`src/rtl/std_fp_mult_arb_pkg.sv`:
```
// Shared types and constants for the multiplier-sharing arbiter.
// Sizing helper keeps a 1-bit id even when only one requester exists.
package std_fp_mult_arb_pkg;

  typedef enum logic [1:0] {
    IDLE,
    ISSUE,
    RESP
  } arb_state_t;

  localparam int MULT_LATENCY    = 3;
  localparam int MULT_RESET_HOLD = 2;

  function automatic int id_width(input int n);
    return (n > 1) ? $clog2(n) : 1;
  endfunction

endpackage

```
`src/rtl/std_fp_mult_arbiter_rr.sv`:
```
// Combinational round-robin pick, zero latency, no backpressure of its own.
// Search starts one past the last winner; the pointer register lives in the parent.
module std_rr_arbiter
  import std_fp_mult_arb_pkg::*;
#(
  parameter int N  = 4,
  parameter int IW = id_width(N)
) (
  input  logic [N-1:0]  req,
  input  logic [IW-1:0] last,
  output logic [N-1:0]  grant,
  output logic [IW-1:0] grant_idx,
  output logic          any
);

  logic [IW-1:0] idx;

  always_comb begin
    grant     = '0;
    grant_idx = '0;
    any       = 1'b0;
    idx       = '0;
    for (int i = 1; i <= N; i++) begin
      idx = IW'((int'(last) + i) % N);
      if (!any && req[idx]) begin
        any        = 1'b1;
        grant[idx] = 1'b1;
        grant_idx  = idx;
      end
    end
  end

endmodule

```
`src/rtl/std_fp_mult_arbiter.sv`:
```
// Round-robin share of one pipelined multiplier; grant to resp_valid is 4 cycles, one op per 5 cycles.
// Holds the response until the owner's resp_ready with no new grant meanwhile; FP_MULT_ARB_WATCHDOG_EN adds an ISSUE timeout.
module std_fp_mult_arbiter
  import std_fp_mult_arb_pkg::*;
#(
  parameter int  NUM_REQ     = 4,
  parameter int  WIDTH       = 32,
  parameter int  WDOG_CYCLES = 8,
  localparam int IDW         = id_width(NUM_REQ)
) (
  input  logic                       clk,
  input  logic                       reset_n,
  input  logic [NUM_REQ-1:0]         req_valid,
  output logic [NUM_REQ-1:0]         req_ready,
  input  logic [NUM_REQ*WIDTH-1:0]   req_left,
  input  logic [NUM_REQ*WIDTH-1:0]   req_right,
  output logic [NUM_REQ-1:0]         resp_valid,
  input  logic [NUM_REQ-1:0]         resp_ready,
  output logic [WIDTH-1:0]           resp_data,
  output logic [IDW-1:0]             resp_id,
  output logic                       resp_err,
  output logic [WIDTH-1:0]           mult_left,
  output logic [WIDTH-1:0]           mult_right,
  output logic                       mult_go,
  output logic                       mult_reset,
  input  logic [WIDTH-1:0]           mult_out,
  input  logic                       mult_done
);

  arb_state_t       state, state_nxt;
  logic [IDW-1:0]   last_grant, owner;
  logic [WIDTH-1:0] op_left, op_right, data_q;
  logic [1:0]       rst_cnt;
  logic [NUM_REQ-1:0] pick;
  logic [IDW-1:0]   pick_idx;
  logic             pick_any;
  logic             grant_fire, done_fire, resp_fire, wdog_fire;
  logic [WIDTH-1:0] left_arr  [NUM_REQ];
  logic [WIDTH-1:0] right_arr [NUM_REQ];

  for (genvar i = 0; i < NUM_REQ; i++) begin : g_unpack
    assign left_arr[i]  = req_left[i*WIDTH +: WIDTH];
    assign right_arr[i] = req_right[i*WIDTH +: WIDTH];
  end

  std_rr_arbiter #(.N(NUM_REQ), .IW(IDW)) u_rr (
    .req       (req_valid),
    .last      (last_grant),
    .grant     (pick),
    .grant_idx (pick_idx),
    .any       (pick_any)
  );

  assign mult_reset = (rst_cnt != 2'd0);
  assign mult_left  = op_left;
  assign mult_right = op_right;
  assign resp_data  = data_q;
  assign resp_id    = owner;

  always_ff @(posedge clk or negedge reset_n) begin
    if (!reset_n) state <= IDLE;
    else          state <= state_nxt;
  end

  always_comb begin
    state_nxt  = state;
    req_ready  = '0;
    resp_valid = '0;
    mult_go    = 1'b0;
    grant_fire = 1'b0;
    done_fire  = 1'b0;
    resp_fire  = 1'b0;
    case (state)
      IDLE: begin
        // No grant while the multiplier is still being held in reset.
        if (!mult_reset && pick_any) begin
          req_ready  = pick;
          grant_fire = 1'b1;
          state_nxt  = ISSUE;
        end
      end
      ISSUE: begin
        mult_go = 1'b1;
        if (mult_done) begin
          done_fire = 1'b1;
          state_nxt = RESP;
        end else if (wdog_fire) begin
          state_nxt = RESP;
        end
      end
      RESP: begin
        resp_valid[owner] = 1'b1;
        if (resp_ready[owner]) begin
          resp_fire = 1'b1;
          state_nxt = IDLE;
        end
      end
      default: state_nxt = IDLE;
    endcase
  end

  always_ff @(posedge clk or negedge reset_n) begin
    if (!reset_n) begin
      last_grant <= IDW'(NUM_REQ - 1);
      owner      <= '0;
      op_left    <= '0;
      op_right   <= '0;
      data_q     <= '0;
      rst_cnt    <= 2'(MULT_RESET_HOLD);
    end else begin
      if (rst_cnt != 2'd0) rst_cnt <= rst_cnt - 2'd1;
      if (grant_fire) begin
        owner    <= pick_idx;
        op_left  <= left_arr[pick_idx];
        op_right <= right_arr[pick_idx];
      end
      if (done_fire) data_q <= mult_out;
      // A timed-out op returns zero and gives the multiplier a one-cycle reset.
      if (wdog_fire) begin
        data_q  <= '0;
        rst_cnt <= 2'd1;
      end
      if (resp_fire) last_grant <= owner;
    end
  end

`ifdef FP_MULT_ARB_WATCHDOG_EN
  localparam int WDW = $clog2(WDOG_CYCLES + 1);
  logic [WDW-1:0] wdog_cnt;
  logic           err_q;

  assign wdog_fire = (state == ISSUE) && !mult_done && (wdog_cnt == WDW'(WDOG_CYCLES - 1));
  assign resp_err  = err_q;

  always_ff @(posedge clk or negedge reset_n) begin
    if (!reset_n) begin
      wdog_cnt <= '0;
      err_q    <= 1'b0;
    end else begin
      if (grant_fire)           wdog_cnt <= '0;
      else if (state == ISSUE)  wdog_cnt <= wdog_cnt + 1'b1;
      if (wdog_fire)            err_q <= 1'b1;
      else if (resp_fire)       err_q <= 1'b0;
    end
  end
`else
  logic unused_wdog;
  assign unused_wdog = (WDOG_CYCLES > 0);
  assign wdog_fire   = 1'b0;
  assign resp_err    = 1'b0;
`endif

endmodule

```
`config.mk`:
```
export PLATFORM = ihp-sg13g2
export DESIGN_NAME = std_fp_mult_arbiter
export DESIGN_NICKNAME = d
export VERILOG_FILES = /design/src/rtl/std_fp_mult_arb_pkg.sv /design/src/rtl/std_fp_mult_arbiter_rr.sv /design/src/rtl/std_fp_mult_arbiter.sv
export SDC_FILE = /design/constraint.sdc
export NUM_CORES = 1
export LEC_CHECK = 0
export BUFFER_PORTS_ARGS = -buffer_cell sg13g2_buf_2
export CAP_MARGIN = 20
export CORE_UTILIZATION = 23
export CTS_BUF_LIST = sg13g2_buf_8
export CTS_CLUSTER_SIZE = 5
export DETAILED_ROUTE_END_ITERATION = 7
export PLACE_DENSITY_LB_ADDON = 0.05
export SYNTH_ARGS = -nofsm -noshare
export SYNTH_HDL_FRONTEND = slang
export SYNTH_SLANG_ARGS = --single-unit
export TNS_END_PERCENT = 20
```
`constraint.sdc`:
```
create_clock -name clk -period 1.4 [get_ports clk]
set_input_delay 0.14 -clock clk [delete_from_list [all_inputs] [get_ports clk]]
set_output_delay 0.14 -clock clk [all_outputs]
set_load 0.02 [all_outputs]
```
==> reports/results.ini <==
[outcome]
status = complete, but fails checks
violations = fanout limit

[critical_path]
crit_required_ns = 1.26
crit_start = rst_cnt[0]
endpoint_kind = output port
crit_arrival_ns = 1.14
reg2reg_to = mult_left[11]
reg2reg_from = last_grant[0]
crit_fanout = 4
criticalPathCategory = reg2out
r2r_slack_ns = 0.13
start_kind = flip-flop
rr_worst_depth = 8

[detailed_routing]
drc = 0
route.metal3.wl_mm = 17.6
via_count = 5914
via_per_inst = 5.52
wirelength_mm = 36.6
wl_metal4_um = 133
drt_iter0_drc = 266
firstDrtPassIters = 4
dr.max_layer_used = Metal4
wl_per_cell_um = 34.1
wl_metal2_mm = 18.9
antenna_left = 0

[finish]
nNetsFinal = 1365
fill_cells = 3084
num_antenna_cells = 0
fin_area_sq_mm = 0.0153
drive_gt1_share_pct = 45.1
area_growth_pct = 42.5
final_core_util_pct = 33.5

[global_routing]
first_global_vias = 6783
grt_max_degree = 17
grt_overflow_total = 0
antenna_found_initial = 0
grt_pass1_wl_mm = 51.0
track_usage_pct = 7.36

[sta]
layout_min_cycle_time_ns = 1.28
fin_crit_sh_pct = 91.6
finClkSkew_ns = 0.00347
hold_ws_ns = 0.0923
tightestPinTransition_ns = 0.255
drv_fanout = 1
max_freq_mhz = 780
hold_viol = 0
slew_headroom_pct = 89.8
fin_tns_setup_ns = 0
drv_slew = 0
setup_viol = 0
rsz0062_at_grt = false
setup_ws_ns = 0.118

[worst_hold_path]
holdCritPathClass = in2reg
holdCritStartpoint = mult_out[20]
min_path_cells = 2
whs_endpoint = resp_data[20]

[clocking]
cts.clk_slew.worst_paths_ns = 0.04
numCtsBuffers = 17
clockBufferDepth = 2
insertion_delay_ns = 0.24
htreeDepth = 4
cts_root_buf = buf_8
cts.sinks = 104
cts_tree = built
postCtsHoldBufs = 0

[floorplanning]
num_tap_cells = 0
die_area_sq_mm = 0.0630
die_w_um = 251
die_h_um = 251
core-area_sq_mm = 0.0456
initial_core_util_pct = 23.5
std_cell_rows = 56
ios = 408

[run]
maxCapViolCount = 0

[pwr]
power_density_mw_per_mm2 = 1000
peakVddDrop_v = 0.00484
p_leak_nw = 1980

[yosys]
yosysSeqAreaShare_pct = 47.5
syn_area_sq_mm = 0.0107
ys_types = 27
ys_warn_count = 1
ys_seq_elements = 104
syn-num-nets = 872
syn_area_per_cell_sq_um = 18.7
syn-instance-count = 573

[place]
dp_hpwl_mm = 31.3
io_buffer_count = 406
gp_congestion = 0.604
placed_area_sq_mm = 0.0147
dp_slack_ns = -0.0114

what timing repair did:
item,CTS,global route
gates resized for setup,4,15
pin swaps,2,4
endpoints found under the setup margin,12,53
setup buffers,2,3
cells in the final DEF, fill, tap and decap left out:
cell and n:
a21o_1 2, a21oi_1 68, a21oi_2 1, a22oi_1 64, and3_1 2, buf_1 71, buf_2 431, buf_4 10
buf_8 33, dfrbpq_1 103, dfrbpq_2 1, inv_1 10, inv_2 1, mux2_1 96, mux4_1 1, nand2_1 11
nand2_2 2, nand2b_1 7, nand2b_2 1, nand3_1 3, nor2_1 7, nor2_2 1, nor2b_1 68, nor3_1 4
nor3_2 1, nor4_2 1, o21ai_1 71, tielo 1
per-stage QoR:
step           cells  power [mW]
6_report        1072        15.3
4_1_cts         1069        15.4
3_3_place_gp    1041        13.7
3_5_place_dp    1042        13.6
2_1_floorplan    573        11.1
5_1_grt         1072        16.3
how the worst max path moves through the flow:
stage	cells after the start	endpoint	slack [ns]
CTS	6	req_ready[2]	-0.008
finish	6	req_ready[2]	0.12
global placement	8	mult_left[26]	-0.01
detailed placement	8	mult_left[8]	-0.01
floorplan	6	req_ready[2]	0.19
global route	6	req_ready[2]	0.004
power by group:
part	switching, mW	internal [mW]	total, mW
Clock	0.791	0.904	1.70
Combinational	3.73	3.32	7.04
Sequential	0.501	6.05	6.55
worst max-delay path: stages, from the launching register on:
cell	delay [ns]
dfrbpq_2	0.18
nand2b_2	0.11
nor3_2	0.13
nand2_2	0.09
buf_8	0.09
nor4_2	0.15
buf_2	0.14
flip-flops by register name (all words and copies together), names as in the netlist:
name and count:
resp_data 32, last_grant 2, resp_id 2, rst_cnt 2
mult_right 32, state 2, mult_left 32
layer usage:
metal   track usage [%]  vias to the layer above
Metal1                -                     3152
Metal2             16.8                     2726
Metal3             13.0                       36
Metal4                0                        0
Metal5                0                        -
area by class of cell:
class	count	area, sq um	share of cell area [%]
clock inverter	8	43.5	0.285
inverter	3	18.1	0.119
clock buffer	17	401	2.62
sequential	104	5100	33.4
timing repair buffer	528	4950	32.4
tie	1	7.26	0.0475
multi-input combinational	411	4760	31.2
synthesized netlist by cell type:
cell	number	share of area [%]
a21oi_2	1	0.14
buf_8	19	4.2
nor2_2	1	0.10
nand2_1	12	0.81
dfrbpq_1	104	48
tielo	1	0.068
a21oi_1	68	5.8
nor4_1	1	0.10
o21ai_1	71	6.0
mux2_1	96	16
nand3_1	3	0.25
and3_1	2	0.24
nor3_2	1	0.15
nand2_2	1	0.10
nor2_1	7	0.47
nor3_1	4	0.34
buf_1	13	0.88
inv_2	1	0.068
nand2b_1	8	0.68
nor2b_1	68	5.8
a21o_1	2	0.24
buf_2	6	0.51
buf_16	1	0.42
mux4_1	1	0.36
a22oi_1	64	6.5
inv_1	2	0.10
buf_4	15	2.0
cell families after synthesis:
kind of cell / Yosys count / synth area share, %
AO/OA/AOI/OAI: 206 / 18.6
other: 1 / 0.0677
flip-flops: 104 / 47.5
multiplexers: 97 / 16.6
buffers and inverters: 57 / 8.19
AND/OR/NAND/NOR: 108 / 9.00
(Power assumes the default switching activity.)
